$ cat config.mk
export PLATFORM = asap7
export DESIGN_NAME = serial_sub_ctrl
export DESIGN_NICKNAME = d
export VERILOG_FILES = /design/src/rtl/serial_sub_ctrl.sv
export SDC_FILE = /design/constraint.sdc
export NUM_CORES = 1
export LEC_CHECK = 0
export BUFFER_PORTS_ARGS = -buffer_cell BUFx2_ASAP7_75t_R
export CORE_UTILIZATION = 56
export CORNER = TC
export DETAILED_ROUTE_END_ITERATION = 16
export PLACE_DENSITY_LB_ADDON = 0.25
export SLEW_MARGIN = 15
export SYNTH_ARGS = -nofsm -noshare
export SYNTH_HDL_FRONTEND = slang
export SYNTH_SLANG_ARGS = --single-unit
$ cat constraint.sdc
# times in ps, capacitances in fF
create_clock -name clk -period 260 [get_ports clk]
set_input_delay 13 -clock clk [delete_from_list [all_inputs] [get_ports clk]]
set_output_delay 13 -clock clk [all_outputs]
set_load 0.5 [all_outputs]
$ cat src/rtl/serial_sub_ctrl.sv
// Bit-serial subtractor: computes a - b - bin one bit per cycle, LSB first,
// through a single full-subtractor stage sequenced by an IDLE/RUN/DONE FSM.
module serial_sub_ctrl #(
  parameter int WIDTH = 8
) (
  input  logic             clk,
  input  logic             rst_n,
  input  logic             start,
  input  logic [WIDTH-1:0] a,
  input  logic [WIDTH-1:0] b,
  input  logic             bin,
  output logic             busy,
  output logic             done,
  output logic [WIDTH-1:0] d,
  output logic             borrow,
  output logic             zero
);

  localparam int CW = (WIDTH > 2) ? $clog2(WIDTH) : 1;
  localparam logic [CW-1:0] LAST = CW'(WIDTH - 1);

  typedef enum logic [1:0] {
    IDLE,
    RUN,
    DONE
  } state_t;

  state_t           state_q, state_d;
  logic [WIDTH-1:0] a_sr, b_sr, d_q, d_shift;
  logic [CW-1:0]    cnt_q;
  logic             br_q, zero_q;
  logic             diff, br_next, last_bit;

  // One full-subtractor stage working on the current LSBs.
  always_comb begin
    diff     = a_sr[0] ^ b_sr[0] ^ br_q;
    br_next  = (~a_sr[0] & b_sr[0]) | (~(a_sr[0] ^ b_sr[0]) & br_q);
    d_shift  = {diff, d_q[WIDTH-1:1]};
    last_bit = (cnt_q == LAST);
  end

  // NOTE: sequential state uses non-blocking assignments so every register
  // samples pre-edge values, independent of block ordering.
  always_ff @(posedge clk or negedge rst_n) begin
    if (!rst_n) begin
      state_q <= IDLE;
    end else begin
      state_q <= state_d;
    end
  end

  // NOTE: every output of this block gets a default first, so no path
  // through the case can leave a signal unassigned and infer a latch.
  always_comb begin
    state_d = state_q;
    busy    = 1'b0;
    done    = 1'b0;
    case (state_q)
      IDLE: begin
        if (start) state_d = RUN;
      end
      RUN: begin
        busy = 1'b1;
        if (last_bit) state_d = DONE;
      end
      DONE: begin
        busy    = 1'b1;
        done    = 1'b1;
        state_d = IDLE;
      end
      default: state_d = IDLE;
    endcase
  end

  // NOTE: the datapath is reset too, because d/borrow/zero must read 0
  // during reset and a fresh start must not see stale operand bits.
  always_ff @(posedge clk or negedge rst_n) begin
    if (!rst_n) begin
      a_sr   <= '0;
      b_sr   <= '0;
      d_q    <= '0;
      br_q   <= 1'b0;
      zero_q <= 1'b0;
      cnt_q  <= '0;
    end else begin
      case (state_q)
        IDLE: begin
          if (start) begin
            a_sr  <= a;
            b_sr  <= b;
            br_q  <= bin;
            cnt_q <= '0;
          end
        end
        RUN: begin
          a_sr <= a_sr >> 1;
          b_sr <= b_sr >> 1;
          br_q <= br_next;
          d_q  <= d_shift;
          // The counter holds on the final bit rather than wrapping.
          if (last_bit) begin
            zero_q <= (d_shift == '0);
          end else begin
            cnt_q <= cnt_q + CW'(1);
          end
        end
        default: ;
      endcase
    end
  end

  assign d      = d_q;
  assign borrow = br_q;
  assign zero   = zero_q;

endmodule

Word-level counts from Yosys, hierarchy flattened
Cells that the tools add are included.
{ "word_totals": {"ramBits": 0, "wordCells": 43, "inputBits": 20, "latch_bits": 0, "memories": 0, "mem_bits_ro": 0, "regBits": 31, "output_inout_bits": 12} }
{ "op_classes": {"n_shift": 0, "reduce_logical": 8, "eq_ne": 6, "magnitude_cmp": 0, "bitwise_logic": 7, "n_addsub": 1, "muxes": 14, "multipliers": 0, "n_div": 0} }
{ "op_table": {"columns": ["cell", "n"], "rows": [
  ["$pmux 8 s2", 2],
  ["$mux 8", 2],
  ["$logic_not 8->1", 1],
  ["$mux 3", 2],
  ["$ne 2x2->1 const B", 3],
  ["$pmux 3 s2", 1],
  ["$reduce_and 2->1", 3],
  ["$mux 2", 2],
  ["$pmux 2 s2", 1],
  ["$add 3x1->3 const B", 1],
  ["$eq 3x3->1 const B", 1],
  ["$mux 1", 3],
  ["$reduce_and 3->1", 1],
  ["$and 1x1->1", 2],
  ["$eq 2x1->1 const B", 1],
  ["$eq 2x2->1 const B", 1],
  ["$logic_not 2->1", 1],
  ["$not 1->1", 2],
  ["$pmux 1 s2", 1],
  ["$reduce_bool 2->1", 1],
  ["$reduce_or 2->1", 1],
  ["$xor 1x1->1", 2],
  ["$or 1x1->1", 1]
]} }

Longest topological paths before layout
Gate-level depths: netlist of the first run.
{ "depth": {"word_depth": 5, "mapped_depth": 6, "ltp_nobuf": 6} }

Least setup slack after synthesis of the first run
OpenSTA, ideal clock, no wires.
{ "synth_path": {"kind": "register to register", "from": "register br_q (netlist: borrow)", "to": "register zero_q (netlist: zero)", "synth_period_minus_slack_ps": 242.7, "slack_ps": 17.3, "required_time_ps": 241.2, "arrival_ps": 223.9, "path_stages_with_launch": 7, "cell_sequence": "DFFASRHQNx1 INVx1 FAx1 INVx1 AND5x1 OR3x1 OA21x2"} }
{ "synth_between": {"elab_chain_cells": 2} }
{ "synth_lines": {"columns": ["element", "line", "rtl"], "rows": [
  ["start, declared", "31", "logic br_q, zero_q;"],
  ["start signal, assigned", "91", "br_q <= bin;"],
  ["start signal, assigned", "98", "br_q <= br_next;"],
  ["$xor 1x1->1", "36", "diff = a_sr[0] ^ b_sr[0] ^ br_q;"],
  ["named net diff", "32", "logic diff, br_next, last_bit;"],
  ["$logic_not 8->1", "102", "zero_q <= (d_shift == '0);"],
  ["end signal, assigned", "102", null],
  ["end, declared", "31", null]
]} }
The timed path passes the listed nets, and every way through them passes these cells.
A chain may end at the register's enable or synchronous reset.

Worst setup path in the final report of the first run
{ "layout_path": {"from": "register b_sr[0]", "to": "register zero_q (netlist: zero)"} }
{ "layout_between": {"elab_chain_cells": 3} }
{ "layout_lines": {"columns": ["element", "line", "rtl"], "rows": [
  ["start, declared", "29", "logic [WIDTH-1:0] a_sr, b_sr, d_q, d_shift;"],
  ["start signal, assigned", "97", "b_sr <= b_sr >> 1;"],
  ["$xor 1x1->1 (2 in series)", "36", null],
  ["named net diff", "32", null],
  ["$logic_not 8->1", "102", null]
]} }
The timed path passes the listed nets, and every way through them passes these cells.

==> results by group, run 1 <==
Outcome
  • Run status: finished, final reports clean

Detailed routing
  • 1st-pass router iterations: 4
  • Vias: 1833
  • Number of remaining DRC errors: 0
  • WL per Instance: 1.572 µm
  • Vias/cell: 6.130
  • Drt first-iter violations: 55
  • WL M3: 248 µm
  • M2 Wirelength: 145 µm
  • M4 wire length: 58 µm
  • Antenna viol nets, final: 0
  • Post-Route WL: 470 µm

Worst setup path
  • Worst path max stage delay: 68 ps
  • Crit path kind: register to register
  • Crit-path cells: INVx1, FAx1, INVx1, AND5x1, OR3x1, OA21x2
  • Crit path buf inv count: 2
  • Slowest-stage cell, CP: DFFASRHQNx1
  • WP data required: 294 ps
  • Crit-path leading delay family: flip-flops
  • Startpoint types: register
  • Crit Path Max Fanout: 2
  • Worst setup EP type: register
  • Critical Path AT: 283 ps
  • CP startpoint: b_sr[0]
  • RR Startpoint: b_sr[0]
  • CP dominant cell by count: INVx1

Die
  • IO Count: 32
  • Die Area: 71.54 µm²
  • Core Box Area: 39.91 µm²
  • Starting Density: 0.5853
  • Core Rows: 23
  • Die Y: 8.458 µm
  • Die Wd: 8.458 µm

Run
  • Max Cap Viol: 0

Place
  • Hpwl dp: 315.7 µm
  • Dpl ws: 1.920 ps
  • GP Congestion: 0.4880
  • IO Port Bufs: 31

Clock tree
  • CTS tree: done
  • Clk sinks: 31
  • CTS H-tree depth: 2
  • Skew-Pair Late Insertion Delay: 50 ps
  • CTS buffer count: 5
  • Clock transition at the registers of the reported paths: 27 ps
  • Clock Path Buffers: 2
  • Root Buffer: BUFx2

Layout
  • P&R area growth vs syn: 31.46%
  • Share of cells above drive strength 1: 0.4150
  • Final net count: 273
  • Antenna diodes: 0
  • Filler instances: 191

Power
  • Leakage: 19.65 nW
  • Pwr Density: 28420 nW/µm²
  • VDD IR max: 9254 µV

STA
  • Maximum operating frequency: 4022 MHz
  • Relative slew slack: 0.6034
  • RSZ-0062 raised after global routing: no
  • Final Critical Period: 248.7 ps
  • Final setup fails: 0
  • Worst Setup Slack, final: 11.35 ps
  • Setup Skew: 3.870 ps
  • Worst Tran Pin Value: 126.9 ps
  • Post-route setup TNS: 0 ps
  • Slew Limit Fails: 0
  • Final hold vios: 0
  • Tcrit/Tclk final: 0.9564

Yosys
  • Top_reg_cell synth: DFFASRHQNx1
  • Top cells by count, synth: DFFASRHQNx1 (31), INVx1 (30), OR3x1 (24)
  • Fraction of registers with async set or reset after synthesis: 1.000
  • Syn avg cell area: 0.1433 µm²
  • Ys Warns: 1
  • Flops & latches, synth: 31
  • Synth area leaders: DFFASRHQNx1 (50%), OR3x1 (9.0%), AOI21x1 (8.0%)
  • Most instantiated library cell after synthesis: DFFASRHQNx1
  • Yosys top cell area share: 0.5031
  • Sequential area share after synthesis: 0.5031
  • Cell taking the most area after synthesis: DFFASRHQNx1
  • Synthesized instance count: 163
  • Distinct cells, synth: 26
  • Synth Cell Area: 23.36 µm²

Global route
  • First-pass GRT wire length: 752 µm
  • Overflow left after global routing: 0
  • GRT Total Usage: 0.08606
  • Via count of the first global-routing pass: 1702
  • Largest net degree at the start of global routing: 30

Worst hold path
  • Hold WC Path Type: input pin to register
  • Hold path startpoint: start
-- area by class of cell --
| cell class | count | area, µm² | area share |
|---|---|---|---|
| tap | 46 | 1.341 | 0.04368 |
| clock buffer | 8 | 0.7873 | 0.02564 |
| multi-input combinational | 88 | 9.200 | 0.2996 |
| sequential | 31 | 11.75 | 0.3827 |
| tie | 31 | 1.356 | 0.04416 |
| inverter | 32 | 1.473 | 0.04796 |
| timing repair inverter | 1 | 0.05832 | 0.001899 |
| timing repair buffer | 62 | 4.739 | 0.1543 |
-- path summary, 6_finish.rpt --
kind | end | slack (ps) | cells after the start
min in group asynchronous | a_sr[5] | 13 | 5
setup / recovery | zero | 11 | 6
hold reg to reg | b_sr[0] | 56 | 1
max in group asynchronous | b_sr[5] | 185 | 5
setup reg to reg | zero | 11 | 6
hold / removal | cnt_q[2] | 9 | 4
-- worst register-to-register path, stage by stage (launching register included) --
cell and delay (ps):
DFFASRHQNx1 68, INVx1 19, FAx1 55, INVx1 16, AND5x1 37, OR3x1 17
OA21x2 21
-- where the power goes --
part           internal (W)  switching [W]
logic              0.000250       0.000230
registers          0.000247      0.0000520
clock network     0.0000488      0.0000453
total              0.000545       0.000327
-- repair_timing --
action                                  4_1_cts  5_1_grt
cloned                                        0        1
hold endpoints to repair                     48        1
setup buffers                                 2        3
gates resized for setup                       1        4
hold buffers                                 23        1
pin swaps                                     1        3
endpoints found under the setup margin        2        2
-- cells in the final DEF, fill, tap and decap left out, types with 5 or more instances in the layout --
master        n
DFFASRHQNx1  31
BUFx3         5
OA21x2       11
BUFx2        61
AOI21x1      16
OR3x1        24
TIEHIx1      31
OA211x2      15
INVx1        29
-- per-stage QoR --
stage	area (µm²)	hold WS [ps]	util	instances	power [W]
6_report	30.71	8.654	0.7695	299	0.0008725
5_1_grt	30.71	6.165	0.7695	299	0.0009041
4_1_cts	30.24	0.3476	0.7578	294	0.0008599
3_5_place_dp	27.54	41.13	0.6902	261	0.0007543
3_3_place_gp	27.54	40.60	0.6902	261	0.0007416
2_1_floorplan	24.67	-8.163	-	193	0.0006980
-- flip-flops by register name (all words and copies together), names as in the netlist --
signal,cells
d,8
zero,1
b_sr,8
cnt_q,3
a_sr,8
borrow,1
state_q,2
-- kinds of logic (layout without fill, tap and decap cells) --
group	count (synthesis)	count (layout)	synth area share
adder cells (fa/ha/maj)	1	1	0.008739
AO/OA/AOI/OAI	51	51	0.2453
flip-flops	31	31	0.5031
buffers and inverters	43	103	0.1036
other	1	31	0.001873
AND/OR/NAND/NOR	36	36	0.1373
-- routing by layer --
layer | track usage | vias up | part of all wire
M4 | 0.03241 | 26 | 0.12
M7 | 0 | - | 0
M2 | 0.1820 | 972 | 0.31
M6 | 0 | 0 | 0
M3 | 0.1797 | 144 | 0.53
M5 | 0.02773 | 0 | 0.036
M1 | - | 691 | -
(Power assumes the default switching activity.)
==> run 2: changes to the inputs <==
--- a/config.mk
+++ b/config.mk
@@ -9,6 +9,7 @@
 export CORE_UTILIZATION = 56
 export CORNER = TC
 export DETAILED_ROUTE_END_ITERATION = 16
+export GPL_TIMING_DRIVEN = 0
 export PLACE_DENSITY_LB_ADDON = 0.25
 export SLEW_MARGIN = 15
 export SYNTH_ARGS = -nofsm -noshare
==> results by group, run 2 (same netlist as run 1, synthesis figures left out) <==
Outcome
  • Run status: finished, final reports clean

Global route
  • Largest net degree at the start of global routing: 32 (+6.7%)
  • GRT Total Usage: 0.08779 (+0.001727)
  • First-pass GRT wire length: 773 µm (+2.8%)
  • Via count of the first global-routing pass: 1750 (+2.8%)
  • Overflow left after global routing: 0 (unchanged)

Detailed routing
  • 1st-pass router iterations: 3 (-1)
  • Antenna viol nets, final: 0 (unchanged)
  • Vias: 1839 (+0.33%)
  • Drt first-iter violations: 11 (-80%)
  • WL per Instance: 1.515 µm (-3.6%)
  • Vias/cell: 6.110 (-0.34%)
  • Post-Route WL: 456 µm (-3.0%)
  • Number of remaining DRC errors: 0 (unchanged)

Die
  • IO Count: 32 (unchanged)
  • Die Wd: 8.458 µm (unchanged)
  • Starting Density: 0.5853 (unchanged)
  • Die Area: 71.54 µm² (unchanged)
  • Core Rows: 23 (unchanged)
  • Die Y: 8.458 µm (unchanged)
  • Core Box Area: 39.91 µm² (unchanged)

Clock tree
  • Skew-Pair Late Insertion Delay: 50 ps (about the same)
  • CTS buffer count: 5 (unchanged)
  • CTS H-tree depth: 2 (unchanged)
  • Clk sinks: 31 (unchanged)
  • CTS tree: done
  • Root Buffer: BUFx2
  • Clock Path Buffers: 2 (unchanged)
  • Clock transition at the registers of the reported paths: 29 ps (+2 ps)

STA
  • Relative slew slack: 0.5775 (-0.02589)
  • Final hold vios: 0 (unchanged)
  • Maximum operating frequency: 3858 MHz (-4.1%)
  • Post-route setup TNS: 0 ps (unchanged)
  • Final Critical Period: 259.2 ps (+10.58 ps)
  • Worst Tran Pin Value: 135.2 ps (+8.285 ps)
  • Slew Limit Fails: 0 (unchanged)
  • RSZ-0062 raised after global routing: yes
  • Final setup fails: 0 (unchanged)
  • Tcrit/Tclk final: 0.9971 (+0.04070)
  • Setup Skew: 4.136 ps (+0.2655 ps)
  • Hold_ws: 9.801 ps (+1.148 ps)

Worst setup path
  • Crit-path cells: INVx1, FAx1, INVx1, AND5x1, OR3x1, OA21x2
  • Crit path buf inv count: 2 (unchanged)
  • Slowest-stage cell, CP: DFFASRHQNx1
  • Crit-path leading delay family: flip-flops
  • Crit Path Max Fanout: 2 (unchanged)
  • Worst path max stage delay: 69 ps (about the same)
  • Startpoint types: register
  • CP dominant cell by count: INVx1
  • WP data required: 293 ps (about the same)
  • Critical Path AT: 293 ps (+9 ps)
  • Crit path kind: register to register
  • Worst setup EP type: register

Layout
  • Antenna diodes: 0 (unchanged)
  • Most frequent cells in the layout: BUFx2 (62), DFFASRHQNx1 (31), TIEHIx1 (31)
  • Commonest non-fill, non-tap cell in the layout: BUFx2
  • Utilization after layout: 0.7720 (+0.002557)
  • Final net count: 275 (+0.73%)
  • Share of cells above drive strength 1: 0.4196 (+0.004588)
  • P&R area growth vs syn: 31.90%

Place
  • Hpwl dp: 332.5 µm (+5.3%)
  • GP Congestion: 0.4942 (+1.3%)
  • IO Port Bufs: 31 (unchanged)

Power
  • Leakage: 19.73 nW (+0.41%)
  • VDD IR max: 9850 µV (+6.4%)
  • Pwr Density: 28690 nW/µm² (+0.97%)

Worst hold path
  • Hold WC Path Type: input pin to register

Run
  • Max Cap Viol: 0 (unchanged)
## run 2: timing repair
item,CTS,global route
hold buffers,21,0
gates resized for setup,0,1
endpoints found under the hold margin,49,0
setup buffers,3,1
setup endpoints to repair,3,1
pin swaps,3,2
cloned,0,0
## run 2: cell type report
cell class / count / area [µm²]
flip-flops and latches: 31 / 11.75
well taps: 46 / 1.341
fillers: 185 / 9.098
clock buffers: 8 / 0.7873
repair buffers: 56 / 4.141
inverters: 32 / 1.473
multi-input cells: 88 / 9.142
plain buffers: 9 / 0.8165
tie cells: 31 / 1.356
## run 2: worst register-to-register path: cells and delay by family, from the launching register on
kind                     cells  stage delay (ps)
AND/OR/NAND/NOR              2               57
AO/OA/AOI/OAI                1               21
buffers and inverters        2               36
flip-flops                   1               69
adder cells (fa/ha/maj)      1               59
## run 2: where the power goes
part	internal, W	switching, W	total, W
sequential	0.000247	0.0000512	0.000298
clock	0.0000488	0.0000456	0.0000944
combinational	0.000259	0.000232	0.000491
total	0.000555	0.000329	0.000884
## run 2: layer usage
| layer | GRT usage | part of all wire | up-vias | wire, µm |
|---|---|---|---|---|
| M1 | - | - | 695 | - |
| M2 | 0.1862 | 0.34 | 994 | 155 |
| M3 | 0.1811 | 0.52 | 125 | 237 |
| M4 | 0.03481 | 0.099 | 25 | 45 |
| M5 | 0.02836 | 0.037 | 0 | 17 |
| M6 | 0 | 0 | 0 | 0 |
| M7 | 0 | 0 | - | 0 |
## run 2: final timing paths
path	from	endpoint	slack, ps	cells past startpoint
setup / recovery	b_sr[0]	zero	0.8	6
hold / removal	start	cnt_q[2]	10	4
setup reg to reg	b_sr[0]	zero	0.8	6
hold reg to reg	b_sr[3]	b_sr[3]	56	1
max in group asynchronous	rst_n	b_sr[4]	215	3
min in group asynchronous	rst_n	d[1]	11	3
## run 2: stage by stage
| step | setup WS [ps] | std cells | cell area (µm²) | total power [W] |
|---|---|---|---|---|
| 2_1_floorplan | 17.30 | 193 | 24.67 | 0.0006980 |
| 3_3_place_gp | -2.330 | 270 | 28.27 | 0.0007679 |
| 3_5_place_dp | -4.036 | 270 | 28.27 | 0.0007807 |
| 4_1_cts | -0.1376 | 300 | 30.71 | 0.0008812 |
| 5_1_grt | -6.144 | 301 | 30.81 | 0.0009174 |
| 6_report | 0.7662 | 301 | 30.81 | 0.0008839 |
==> run 3: changes to the inputs <==
--- a/config.mk
+++ b/config.mk
@@ -6,7 +6,7 @@
 export NUM_CORES = 1
 export LEC_CHECK = 0
 export BUFFER_PORTS_ARGS = -buffer_cell BUFx2_ASAP7_75t_R
-export CORE_UTILIZATION = 56
+export CORE_UTILIZATION = 55
 export CORNER = TC
 export DETAILED_ROUTE_END_ITERATION = 16
 export GPL_TIMING_DRIVEN = 0
==> results by group, run 3 (same netlist as run 1, synthesis figures left out) <==
Layout
  • Utilization after layout: 0.7638 (-0.008245)
  • P&R area growth vs syn: 31.59%
  • Final net count: 275 (unchanged)
  • Filler instances: 208 (+12%)
  • Most frequent cells in the layout: BUFx2 (63), DFFASRHQNx1 (31), TIEHIx1 (31)
  • Share of cells above drive strength 1: 0.4196 (unchanged)
  • Antenna diodes: 0 (unchanged)
  • Commonest non-fill, non-tap cell in the layout: BUFx2

Worst setup path
  • Crit path kind: register to register
  • Worst path max stage delay: 71 ps (+2 ps)
  • Critical Path AT: 291 ps (-2 ps)
  • WP data required: 295 ps (+2 ps)
  • CP dominant cell by count: INVx1
  • Worst setup EP type: register
  • Crit-path cells: INVx1, FAx1, INVx1, AND5x1, OR3x1, OA21x2
  • Crit Path Max Fanout: 2 (unchanged)
  • Slowest-stage cell, CP: DFFASRHQNx1
  • Startpoint types: register

Worst hold path
  • Hold WC Path Type: input pin to register

Clock tree
  • CTS H-tree depth: 2 (unchanged)
  • CTS tree: done
  • Root Buffer: BUFx2
  • Skew-Pair Late Insertion Delay: 51 ps (about the same)
  • Clk sinks: 31 (unchanged)
  • Clock transition at the registers of the reported paths: 30 ps (about the same)
  • CTS buffer count: 5 (unchanged)
  • Clock Path Buffers: 2 (unchanged)

Global route
  • Via count of the first global-routing pass: 1749 (-0.057%)
  • GRT Total Usage: 0.08825 (+0.0004609)
  • Overflow left after global routing: 0 (unchanged)
  • First-pass GRT wire length: 778 µm (+0.65%)
  • Largest net degree at the start of global routing: 32 (unchanged)

Detailed routing
  • Post-Route WL: 474 µm (+3.9%)
  • Number of remaining DRC errors: 0 (unchanged)
  • 1st-pass router iterations: 3 (unchanged)
  • Drt first-iter violations: 26 (+15)
  • WL per Instance: 1.575 µm (+3.9%)
  • Antenna viol nets, final: 0 (unchanged)
  • Vias/cell: 6.216 (+1.7%)
  • Vias: 1871 (+1.7%)

Die
  • Die Y: 8.516 µm (+0.69%)
  • Die Wd: 8.516 µm (+0.69%)
  • IO Count: 32 (unchanged)
  • Core Rows: 23 (unchanged)
  • Starting Density: 0.5804 (-0.004887)
  • Die Area: 72.52 µm² (+1.4%)
  • Core Box Area: 40.24 µm² (+0.84%)

STA
  • Setup Skew: 4.803 ps (+0.6674 ps)
  • Hold_ws: 6.646 ps (-3.155 ps)
  • Relative slew slack: 0.5766 (-0.0009490)
  • Slew Limit Fails: 0 (unchanged)
  • Worst Tran Pin Value: 135.5 ps (+0.3037 ps)
  • Final Critical Period: 255.8 ps (-3.474 ps)
  • Final setup fails: 0 (unchanged)
  • Tcrit/Tclk final: 0.9837 (-0.01336)
  • Maximum operating frequency: 3910 MHz (+1.4%)
  • Final hold vios: 0 (unchanged)
  • RSZ-0062 raised after global routing: yes

Run
  • Max Cap Viol: 0 (unchanged)

Power
  • Pwr Density: 28900 nW/µm² (+0.73%)
  • VDD IR max: 9654 µV (-2.0%)
  • Leakage: 19.57 nW (-0.81%)

Place
  • Hpwl dp: 328.8 µm (-1.1%)
  • IO Port Bufs: 31 (unchanged)
  • GP Congestion: 0.4926 (-0.32%)

Outcome
  • Run status: finished, final reports clean
run 3: cell types whose count changed in the layout (fill, tap and decap cells not counted):
cell | before | now
BUFx8 | 2 | 0
BUFx10 | 0 | 1
BUFx2 | 62 | 63
run 3: repair_timing:
action,in CTS,in global routing
setup endpoints to repair,3,2
hold buffers,21,0
setup buffers,2,2
hold endpoints to repair,49,0
pin swaps,3,1
cloned,0,0
resized for setup,1,1
run 3: metrics by stage:
stage          total power, W  worst slack (ps)  cell area (µm²)  setup TNS, ps  cells
2_1_floorplan       0.0006980             17.30            24.67              0    193
4_1_cts             0.0008847            0.3789            30.63              0    300
6_report            0.0008883             4.240            30.73              0    301
3_5_place_dp        0.0007777            -1.486            28.27         -1.486    270
5_1_grt             0.0009172            -1.453            30.73         -1.453    301
3_3_place_gp        0.0007667            -2.286            28.27         -2.286    270
run 3: report_power, final:
part	leakage, nW	switching [W]	internal, W
clock	0.784	0.0000470	0.0000430
combinational	13.2	0.000233	0.000265
sequential	5.55	0.0000531	0.000247
run 3: layer usage:
metal  GRT usage  vias up  wire, µm
M1             -      695         -
M2        0.1833     1028       166
M3        0.1789      126       243
M4       0.03633       22        46
M5       0.03438        0        18
M6             0        0         0
M7             0        -         0
run 3: path summary, 6_finish.rpt:
path	startpoint	end	slack (ps)	depth (start not counted)
min in group asynchronous	rst_n	cnt_q[2]	10	3
worst max-delay path	b_sr[0]	zero	4	6
worst max register to register	b_sr[0]	zero	4	6
worst min register to register	b_sr[6]	b_sr[6]	56	1
max in group asynchronous	rst_n	b_sr[3]	215	3
worst min-delay path	start	cnt_q[2]	7	4
run 3: final cells by class:
cell class,instances,area [µm²],share of cell area
Tap cell,46,1.341,0.04364
Sequential cell,31,11.75,0.3824
Tie cell,31,1.356,0.04412
Timing Repair Buffer,56,4.141,0.1347
Clock buffer,8,0.7144,0.02324
Inverter,32,1.473,0.04791
Multi-Input combinational cell,88,9.142,0.2974
Buffer,9,0.8165,0.02657
run 3: worst max-delay path, delay by kind of cell (launching register included):
family	cells	cell delay [ps]
AO/OA/AOI/OAI	1	21
adder cells (fa/ha/maj)	1	55
AND/OR/NAND/NOR	2	56
flip-flops	1	71
buffers and inverters	2	36
